$ cat config.mk
export PLATFORM = ihp-sg13g2
export DESIGN_NAME = hex_line_writer
export DESIGN_NICKNAME = d
export VERILOG_FILES = /design/src/rtl/hex_line_writer.sv
export SDC_FILE = /design/constraint.sdc
export NUM_CORES = 1
export LEC_CHECK = 0
export BUFFER_PORTS_ARGS = -buffer_cell sg13g2_buf_4
export CAP_MARGIN = 30
export CORE_UTILIZATION = 50
export DETAILED_ROUTE_END_ITERATION = 8
export PLACE_DENSITY_LB_ADDON = 0.1
export SLEW_MARGIN = 0
export SYNTH_ARGS = -nofsm -noshare
export SYNTH_HDL_FRONTEND = slang
export SYNTH_SLANG_ARGS = --single-unit
export TNS_END_PERCENT = 100
$ cat constraint.sdc
create_clock -name clk -period 1 [get_ports clk]
set_input_delay 0.1 -clock clk [delete_from_list [all_inputs] [get_ports clk]]
set_output_delay 0.1 -clock clk [all_outputs]
set_load 0.005 [all_outputs]
$ cat src/rtl/hex_line_writer.sv
// hex_line_writer: prints a 32-bit word as an ASCII hex line into tx_pipe.
// Option macro HEX_LINE_WRITER_CRLF_EN: CR LF terminator instead of LF only.
module hex_line_writer #(
  parameter int NIBBLES = 8,
  parameter bit UPPER   = 1'b1
) (
  input  logic        clk,
  input  logic        rst,
  input  logic        start,
  input  logic [31:0] word,
  output logic        ready,
  output logic        done,
  output logic        push_back,
  output logic [7:0]  data_out,
  input  logic        full
);

`ifdef HEX_LINE_WRITER_CRLF_EN
  localparam int TERM_LEN = 2;
`else
  localparam int TERM_LEN = 1;
`endif
  localparam int LINE_LEN = NIBBLES + TERM_LEN;
  localparam int ALIGN = 32 - 4 * NIBBLES;
  localparam logic [3:0] LAST_IDX = 4'(LINE_LEN - 1);
  localparam logic [3:0] NIB_CNT = 4'(NIBBLES);
  localparam logic [7:0] ALPHA_BASE = UPPER ? 8'h41 : 8'h61;

  typedef enum logic [1:0] {
    IDLE,
    SEND,
    GAP
  } state_t;

  state_t      state_q, state_d;
  logic [31:0] shift_q, shift_d;
  logic [3:0]  idx_q, idx_d;
  logic        push_q, push_d;
  logic        done_q, done_d;
  logic [7:0]  data_q, data_d;
  logic [3:0]  digit;
  logic [7:0]  char_cur;

  // character at the current index: hex digit or terminator
  always_comb begin
    digit = shift_q[31:28];
    char_cur = 8'h0A;
    if (idx_q < NIB_CNT) begin
      if (digit < 4'd10) char_cur = 8'h30 + {4'h0, digit};
      else char_cur = ALPHA_BASE + {4'h0, digit} - 8'd10;
    end else begin
`ifdef HEX_LINE_WRITER_CRLF_EN
      char_cur = (idx_q == NIB_CNT) ? 8'h0D : 8'h0A;
`else
      char_cur = 8'h0A;
`endif
    end
  end

  // next state and registered outputs
  always_comb begin
    state_d = state_q;
    shift_d = shift_q;
    idx_d   = idx_q;
    push_d  = 1'b0;
    done_d  = 1'b0;
    data_d  = data_q;
    unique case (state_q)
      IDLE: begin
        if (start) begin
          shift_d = word << ALIGN;
          idx_d   = 4'd0;
          state_d = SEND;
        end
      end
      SEND: begin
        if (!full) begin
          push_d  = 1'b1;
          data_d  = char_cur;
          state_d = GAP;
        end
      end
      GAP: begin
        if (idx_q == LAST_IDX) begin
          done_d  = 1'b1;
          state_d = IDLE;
        end else begin
          idx_d   = idx_q + 4'd1;
          shift_d = shift_q << 4;
          state_d = SEND;
        end
      end
      default: state_d = IDLE;
    endcase
  end

  // state register with synchronous reset
  always_ff @(posedge clk) begin
    if (rst) begin
      state_q <= IDLE;
      shift_q <= 32'h0;
      idx_q   <= 4'd0;
      push_q  <= 1'b0;
      done_q  <= 1'b0;
      data_q  <= 8'h00;
    end else begin
      state_q <= state_d;
      shift_q <= shift_d;
      idx_q   <= idx_d;
      push_q  <= push_d;
      done_q  <= done_d;
      data_q  <= data_d;
    end
  end

  assign ready     = (state_q == IDLE);
  assign done      = done_q;
  assign push_back = push_q;
  assign data_out  = data_q;

endmodule

==> results of run 1 <==
## state kept, by name (all words and copies together) (netlist names)
signal,flops
shift_q,32
data_out,6
idx_q,4
state_q,2
done,1
push_back,1
## worst min path at each step
stage / end / cells after the start / startpoint
2_1_floorplan: shift_q[0]$_SDFFE_PP0P_ / 2 / word[0]
3_3_place_gp: shift_q[0]$_SDFFE_PP0P_ / 3 / word[0]
3_5_place_dp: shift_q[0]$_SDFFE_PP0P_ / 3 / word[0]
4_1_cts: shift_q[0]$_SDFFE_PP0P_ / 3 / word[0]
5_1_grt: shift_q[0]$_SDFFE_PP0P_ / 3 / word[0]
6_report: shift_q[0]$_SDFFE_PP0P_ / 3 / word[0]
## report_power, final
group,internal (mW),switching [mW],total (mW)
logic,0.267,0.215,0.482
clock network,0.337,0.406,0.743
registers,2.64,0.0496,2.68
total,3.24,0.670,3.91
## final cells by class
class | count | area share, %
clock inverter | 2 | 0.181
clock buffer | 9 | 2.17
tie | 47 | 5.67
multi-input combinational | 188 | 34.6
sequential | 46 | 37.5
inverter | 3 | 0.272
timing repair buffer | 93 | 19.6
## what timing repair did
| item | 4_1_cts | 5_1_grt |
|---|---|---|
| endpoints found under the hold margin | 0 | 0 |
| resized for setup | 2 | 21 |
| setup buffers | 0 | 2 |
| endpoints found under the setup margin | 9 | 36 |
## layer usage
metal	wire length, µm	up-vias
Metal2	4910	943
Metal5	15	-
Metal1	-	1168
Metal3	3540	52
Metal4	241	6
## kinds of logic after synthesis
kind of cell / after synthesis / synth area share (%)
mux: 30 / 11.9
buf+inv: 27 / 7.30
simple gates: 111 / 21.8
flops: 46 / 49.0
compound gates: 45 / 9.07
other cells: 2 / 0.315
xor+xnor: 2 / 0.631
## placed cells by master (no fill, tap or decap), drive strengths merged
master  synthesis  layout
xnor2           2       2
or3             1       1
o21ai           6       6
nand4           1       1
nor4            2       2
dfrbpq         46      46
mux2           30      30
or2             3       3
nor2           18      18
or4             1       1
nand2b          9       9
a21oi          34      34
tiehi           1      46
nand2           9       9
inv             3       5
a22oi           5       5
nor3           61      61
tielo           1       1
buf            24     102
nor2b           3       3
nand3           3       3
## worst max-delay path, cell delays in order (launching register included)
cell	delay, ns
dfrbpq_1	0.19
nand2b_2	0.11
buf_4	0.11
buf_4	0.13
mux2_1	0.17
nor3_1	0.10
nor3_1	0.05
## per-stage QoR
| step | setup slack (ns) | instances | cell area (µm²) | power, mW |
|---|---|---|---|---|
| final | 0.0297 | 388 | 6010 | 3.91 |
| after global routing | -0.0374 | 388 | 6010 | 4.05 |
| after CTS | 0.00752 | 386 | 5890 | 3.91 |
| after detailed placement | -0.00563 | 375 | 5740 | 3.18 |
| after global placement | 0.00622 | 375 | 5740 | 3.17 |
| after floorplan | 0.0957 | 308 | 4930 | 2.98 |
==> results.py, run 1 <==
metrics = {
    "global_route": {
        "track_usage_pct": 7.01,
        "grt_pass1_vias": 2192,
        "busiest_layer": "Metal2",
        "use_metal3_pct": 10.1,
        "grt_overflow_total": 0,
        "antenna_found_initial": 0,
        "use_metal4_pct": 0,
        "grt_pass1_wl_mm": 13.7,
        "grt_max_degree": 9,
        "grtUsagemetal2_pct": 19.2,
    },
    "setup_path": {
        "rrSetupSlack_ns": 0.03,
        "critPathCapture": "shift_q[25]$_SDFFE_PP0P_",
        "r2r-start": "state_q[0]$_SDFFE_PP0P_",
        "cp_data_arrival_time_ns": 1.08,
        "worst-path-max-fanout": 7,
        "start_kind": "register",
        "critPathKind": "register to register",
        "startpoint": "state_q[0]$_SDFFE_PP0P_",
        "required_ns": 1.11,
        "r2r_cells": 6,
        "r2r_end": "shift_q[25]$_SDFFE_PP0P_",
        "end_kind": "register",
    },
    "die": {
        "start_util_pct": 51.0,
        "taps": 0,
        "dieArea_mm2": 0.0171,
        "die_h_um": 131,
        "num_rows": 25,
        "io-pin-count": 47,
        "die_w_um": 131,
        "core-area_mm2": 0.00903,
    },
    "placement": {
        "dp_hpwl_mm": 6.74,
        "gp_congestion": 0.489,
        "io_buffers": 45,
    },
    "routing": {
        "drt_iter0_markers": 175,
        "wl_per_cell_um": 22.4,
        "dr_total_vias": 2169,
        "drc_errors": 0,
        "ant_nets": 0,
        "vias_per_cell": 5.59,
        "wirelength_mm": 8.71,
        "drtPass1Iterations": 4,
    },
    "synthesis": {
        "yosys.area.top_type": "dfrbpq_1",
        "synthTopCellsByArea": "dfrbpq_1 49%, nor3_1 12%, mux2_1 11%",
        "avgSynthCellArea_um2": 17.5,
        "ys_seq_elements": 46,
        "postSynthCellCount": 263,
        "yosys_warnings": 1,
        "synth_top_area_share_pct": 49.0,
        "syn_area_mm2": 0.00460,
        "ys_types": 29,
        "synth_top_flop_cell": "dfrbpq_1",
        "synth.top_cells.by_count": "59 x nor3_1, 46 x dfrbpq_1, 34 x a21oi_1",
        "synth.most_common_cell": "nor3_1",
        "ys_seq_area_share_pct": 49.0,
    },
    "power_and_ir_drop": {
        "ir_worst_vdd_v": 0.0102,
        "pwr_density_cell_mw_per_mm2": 650,
        "leakage_nw": 226,
    },
    "layout": {
        "final_util_pct": 66.6,
        "drive_above_1_share_pct": 26.8,
        "area_delta_synth_final_pct": 30.6,
        "final_nets": 424,
        "n_antenna_cell": 0,
        "seqCellArea_mm2": 0.00226,
        "nFillCells": 447,
        "multiInputGateArea_mm2": 0.00208,
    },
    "clock_network": {
        "clk_latency_ns": 0.23,
        "tritoncts": "built",
        "path_clk_slew_ns": 0.05,
        "ctsHoldBuffers": 0,
        "root_buffer": "buf_4",
        "clkSinkCount": 46,
        "cts-htree-levels": 3,
        "clockBufferDepth": 2,
        "cts_made_buffers": 9,
    },
    "timing": {
        "tns_ns": 0,
        "relSlewSlack_pct": 92.1,
        "drv_fanout": 0,
        "setup_viol": 0,
        "rsz0062_at_grt": "yes",
        "finClkSkew_ns": 0.00355,
        "fmax_ghz": 1.03,
        "holdWs_ns": 0.0252,
        "finalHoldViolations": 0,
        "fin_crit_ns": 0.970,
        "final_max_slew_viol_count": 0,
        "tightest_slew_ns": 0.198,
        "min_period_over_period_pct": 97.0,
    },
    "run": {
        "maxCapViolCount": 0,
    },
    "hold_path": {
        "holdCritPathClass": "input port to register",
    },
    "status": {
        "status": "finished clean",
    },
}
No activity file was read; power rests on OpenSTA's default activity.
==> run 2: changes to the inputs <==
- CORE_UTILIZATION: 50 -> 49
- SETUP_SLACK_MARGIN: unset -> 0.05
==> run 2 against run 1 <==
Sequential share of layout area fell by 1.3 points. Global-route usage up 0.44 points. Clock-buffer cell count did not move. Setup slack better by 0.018 ns. Cell area grew 3.6%. Cell count grew 2.6%. Clock power hardly changed. First-iteration DRC count rose by 17%. Worst hold slack better by 0.0031 ns. Power increased by 1.1%. Maximum frequency up 1.9%. Critical endpoint is now shift_q[14]$_SDFFE_PP0P_. Largest cell class unchanged. Largest power group unchanged. Highest routed layer is now Metal4.
==> results.py, run 2 (synthesis gave the netlist of run 1 again) <==
metrics = {
    "status": {
        "status": "finished clean",
    },
    "setup_path": {
        "path_cells": "nand2b_2 > nor3_2 > buf_8 > buf_8 > nor3_1 > nor3_1",
        "required_ns": 1.10,
        "critPathKind": "register to register",
        "rrSetupSlack_ns": 0.05,
        "end_kind": "register",
        "cp_data_arrival_time_ns": 1.05,
        "max_stage_delay_ns": 0.18,
        "worst-path-max-fanout": 6,
        "crit_slowest_cell": "dfrbpq_1",
        "start_kind": "register",
    },
    "routing": {
        "wl_metal4_um": 185,
        "vias_per_cell": 5.41,
        "wirelength_mm": 8.96,
        "dr_total_vias": 2152,
        "drc_errors": 0,
        "ant_nets": 0,
        "wl_per_cell_um": 22.5,
        "drtPass1Iterations": 4,
        "wirelength_metal2_mm": 5.14,
        "wl_metal3_mm": 3.63,
        "highest_layer": "Metal4",
        "drt_iter0_markers": 204,
    },
    "power_and_ir_drop": {
        "ir_worst_vdd_v": 0.00543,
        "pwr_density_cell_mw_per_mm2": 635,
        "leakage_nw": 220,
    },
    "layout": {
        "nFillCells": 464,
        "final_util_pct": 68.3,
        "stdcell_count": 398,
        "final_nets": 434,
        "drive_above_1_share_pct": 28.6,
        "seqCellArea_mm2": 0.00226,
        "largest_reg_flops": 32,
        "area_delta_synth_final_pct": 35.4,
        "n_antenna_cell": 0,
        "layout_commonest_cell": "buf_4",
        "top_register": "shift_q",
        "multiInputGateArea_mm2": 0.00209,
        "layout_common_cells": "64 x buf_4, 49 x nor3_1, 46 x tiehi, 44 x dfrbpq_1, 33 x a21oi_1",
    },
    "clock_network": {
        "clockBufferDepth": 2,
        "clkSinkCount": 46,
        "root_buffer": "buf_4",
        "clk_latency_ns": 0.23,
        "path_clk_slew_ns": 0.05,
        "cts-htree-levels": 3,
        "cts_made_buffers": 9,
        "tritoncts": "built",
    },
    "hold_path": {
        "holdCritPathClass": "input port to register",
    },
    "die": {
        "num_rows": 25,
        "io-pin-count": 47,
        "dieArea_mm2": 0.0174,
        "die_h_um": 132,
        "taps": 0,
        "start_util_pct": 50.5,
        "die_w_um": 132,
        "core-area_mm2": 0.00912,
    },
    "placement": {
        "io_buffers": 45,
        "place_inst": 375,
        "dp_hpwl_mm": 6.88,
        "gp_congestion": 0.493,
    },
    "run": {
        "maxCapViolCount": 0,
    },
    "timing": {
        "rsz0062_at_grt": "yes",
        "finClkSkew_ns": 0.00552,
        "tns_ns": 0,
        "drv_fanout": 0,
        "final_max_slew_viol_count": 0,
        "finalHoldViolations": 0,
        "setup_viol": 0,
        "fin_crit_ns": 0.953,
        "tightest_slew_ns": 0.205,
        "min_period_over_period_pct": 95.3,
        "fmax_ghz": 1.05,
        "relSlewSlack_pct": 91.8,
    },
    "global_route": {
        "grt_max_degree": 9,
        "grt_pass1_wl_mm": 14.5,
        "antenna_found_initial": 0,
        "track_usage_pct": 7.45,
        "grt_overflow_total": 0,
        "grt_pass1_vias": 2326,
    },
}
## run 2: changes by cell type in the layout (fill, tap and decap cells not counted), sizes merged
| cell | before | now |
|---|---|---|
| buf | 102 | 111 |
| dlygate4sd3 | 0 | 1 |
## run 2: timing repair
action | in CTS | in global routing
setup endpoints to repair | 33 | 43
pin swaps | 2 | 9
cloned | 0 | 0
hold buffers | 0 | 1
endpoints found under the hold margin | 0 | 1
gates resized for setup | 6 | 37
setup buffers | 6 | 7
## run 2: report_power, final
group | total (mW) | internal, mW | switching (mW)
clock | 0.746 | 0.337 | 0.409
combinational | 0.519 | 0.295 | 0.223
sequential | 2.69 | 2.64 | 0.0524
## run 2: final cells by class
class / count / share of cell area (%)
Sequential cell: 46 / 36.2
Multi-Input combinational cell: 188 / 33.6
Timing Repair Buffer: 103 / 22.1
Tie cell: 47 / 5.48
Clock buffer: 9 / 2.10
Inverter: 3 / 0.291
Clock inverter: 2 / 0.175
## run 2: per-layer routing
layer	GRT usage, %	up-vias
Metal1	-	1188
Metal2	19.9	924
Metal3	11.0	40
Metal4	0.0813	0
Metal5	0	-
## run 2: path summary, 6_finish.rpt
check                                              start                       end  cells past startpoint
worst min-delay path                             word[1]   shift_q[1]$_SDFFE_PP0P_                      3
worst max-delay path               idx_q[0]$_SDFFE_PP0P_  shift_q[14]$_SDFFE_PP0P_                      6
worst min register to register  shift_q[25]$_SDFFE_PP0P_  shift_q[25]$_SDFFE_PP0P_                      2
worst max register to register     idx_q[0]$_SDFFE_PP0P_  shift_q[14]$_SDFFE_PP0P_                      6
## run 2: worst max-delay path: cells and delay by family (launching register included)
| family | cells | cell delay [ns] |
|---|---|---|
| and+or+nand+nor | 4 | 0.43 |
| DFF | 1 | 0.18 |
| buffers and inverters | 2 | 0.21 |
## run 2: per-stage QoR
step                      hold WS, ns  worst slack (ns)  cell area (µm²)  total power [mW]
after floorplan                 0.196            0.0957             4930              2.98
after global placement          0.261            0.0293             5760              3.17
after detailed placement        0.263           -0.0138             5760              3.18
after CTS                      0.0123            0.0363             5960              3.93
after global routing           0.0101           -0.0218             6230              4.11
final                          0.0282            0.0474             6230              3.95
==> run 3: changes to the inputs <==
==> constraint.sdc (replaced) <==
create_clock -name clk -period 1 [get_ports clk]
set_input_delay 0.3 -clock clk [delete_from_list [all_inputs] [get_ports clk]]
set_output_delay 0.3 -clock clk [all_outputs]
set_load 0.005 [all_outputs]
==> run 3 against run 2 <==
The run now ends with setup timing unresolved. Non-clock buffer count grew 5. Clock power hardly changed. Sequential power about the same. Via count increased by 6.3%. Core utilization grew 8.7 points. Sequential share of layout area shrank 4.1 points. Die area did not move. Cell count increased by 1.3%. Critical path depth increased by 1. Critical endpoint is now shift_q[1]$_SDFFE_PP0P_. Highest routed layer unchanged.
==> results.py, run 3 (synthesis gave the netlist of run 1 again) <==
metrics = {
    "placement": {
        "pre_cts_slack_ns": -0.0634,
        "dp_hpwl_mm": 6.78,
        "io_buffers": 45,
        "gp_congestion": 0.499,
    },
    "clock_network": {
        "cts-htree-levels": 3,
        "clk_latency_ns": 0.23,
        "root_buffer": "buf_4",
        "clockBufferDepth": 2,
        "path_clk_slew_ns": 0.05,
        "tritoncts": "built",
        "cts_made_buffers": 9,
        "ctsHoldBuffers": 0,
        "clkSinkCount": 46,
    },
    "hold_path": {
        "holdCritPathClass": "input port to register",
        "hold_start": "word[0]",
        "holdPathEnd": "shift_q[0]$_SDFFE_PP0P_",
        "hold_depth": 3,
    },
    "timing": {
        "drv_fanout": 0,
        "tightest_slew_ns": 0.240,
        "worst_slack_ns": -0.0220,
        "finClkSkew_ns": 0.00309,
        "min_period_over_period_pct": 102,
        "fmax_ghz": 0.978,
        "holdWs_ns": 0.226,
        "setup_viol": 6,
        "final_max_slew_viol_count": 0,
        "relSlewSlack_pct": 90.4,
        "finalHoldViolations": 0,
        "rsz0062_at_grt": "yes",
        "fin_crit_ns": 1.02,
        "tns_ns": -0.0611,
    },
    "global_route": {
        "antenna_found_initial": 0,
        "grt_max_degree": 9,
        "grt_pass1_vias": 2324,
        "track_usage_pct": 7.68,
        "grt_pass1_wl_mm": 14.8,
        "grt_overflow_total": 0,
    },
    "status": {
        "violations": "setup timing",
        "status": "finished with violations",
    },
    "layout": {
        "final_util_pct": 77.0,
        "top_register": "shift_q",
        "final_nets": 439,
        "layout_common_cells": "55 x buf_4, 46 x nor3_2, 46 x tiehi, 43 x dfrbpq_1, 29 x buf_8",
        "nFillCells": 367,
        "drive_above_1_share_pct": 43.2,
        "largest_reg_flops": 32,
        "n_antenna_cell": 0,
        "layout_commonest_cell": "buf_4",
        "area_delta_synth_final_pct": 52.6,
    },
    "power_and_ir_drop": {
        "p_clk_share_pct": 18.2,
        "internal_power_mw": 3.37,
        "p_sw_mw": 0.752,
        "swShare_pct": 18.2,
        "pwr-share-comb_pct": 16.6,
        "p_seq_share_pct": 65.2,
        "leakage_nw": 199,
        "ir_worst_vdd_v": 0.00812,
        "pwr_density_cell_mw_per_mm2": 588,
    },
    "setup_path": {
        "start_kind": "register",
        "r2r_cells": 7,
        "critPathKind": "register to register",
        "r2r-start": "state_q[0]$_SDFFE_PP0P_",
        "required_ns": 1.12,
        "worst-path-max-fanout": 6,
        "cp_data_arrival_time_ns": 1.14,
        "end_kind": "register",
        "rrSetupSlack_ns": -0.02,
        "r2r_end": "shift_q[1]$_SDFFE_PP0P_",
    },
    "routing": {
        "ant_nets": 0,
        "wirelength_mm": 9.83,
        "drt_iter0_markers": 185,
        "dr_total_vias": 2287,
        "wl_per_cell_um": 24.4,
        "drtPass1Iterations": 4,
        "drc_errors": 0,
        "vias_per_cell": 5.67,
    },
    "die": {
        "io-pin-count": 47,
        "start_util_pct": 50.5,
        "core-area_mm2": 0.00912,
        "dieArea_mm2": 0.0174,
        "num_rows": 25,
        "taps": 0,
        "die_h_um": 132,
        "die_w_um": 132,
    },
    "run": {
        "maxCapViolCount": 0,
    },
}
-- run 3: critical path, stage by stage (launching register included) --
cell,delay (ns)
dfrbpq_2,0.20
buf_8,0.08
buf_8,0.08
or2_2,0.19
buf_2,0.11
buf_8,0.08
nor2_2,0.10
o21ai_1,0.08
-- run 3: how the worst max path moves through the flow --
stage | start | endpoint | slack (ns) | cells after the start
3_5_place_dp | start | shift_q[0]$_SDFFE_PP0P_ | -0.06 | 6
6_report | state_q[0]$_SDFFE_PP0P_ | shift_q[1]$_SDFFE_PP0P_ | -0.02 | 7
3_3_place_gp | start | shift_q[14]$_SDFFE_PP0P_ | -0.04 | 6
2_1_floorplan | start | shift_q[4]$_SDFFE_PP0P_ | 0.06 | 6
5_1_grt | state_q[0]$_SDFFE_PP0P_ | shift_q[1]$_SDFFE_PP0P_ | -0.08 | 7
4_1_cts | state_q[0]$_SDFFE_PP0P_ | ready | -0.02 | 4
-- run 3: layer usage --
layer / GRT usage (%) / wire (µm)
Metal5: 0 / 0
Metal4: 0.0271 / 381
Metal3: 10.8 / 3970
Metal2: 21.2 / 5470
-- run 3: layout make-up --
cell class                 instances  area (µm²)  area share [%]
clock buffer                       9         131            1.86
clock inverter                     2        10.9           0.155
inverter                           3        16.3           0.233
multi-input combinational        188        2430            34.6
sequential                        46        2260            32.2
tie                               47         341            4.86
timing repair buffer             108        1830            26.1
-- run 3: power by group through the flow --
stage / combinational (mW) / sequential, mW / clock, mW
finish: 0.687 / 2.69 / 0.749
CTS: 0.589 / 2.69 / 0.774
detailed placement: 0.478 / 2.72 / 0
floorplan: 0.284 / 2.70 / 0
global placement: 0.472 / 2.71 / 0
global route: 0.739 / 2.70 / 0.848
-- run 3: what timing repair did --
item | 4_1_cts | 5_1_grt
pin swaps | 18 | 35
setup buffers | 7 | 7
endpoints found under the setup margin | 40 | 43
resized for setup | 61 | 55
-- run 3: per-stage QoR --
step                      instances  power (mW)  instance area, µm²
after detailed placement        378        3.19                5830
after global placement          378        3.18                5830
final                           403        4.13                7020
after floorplan                 308        2.98                4930
after CTS                       396        4.05                6520
after global routing            403        4.29                7020
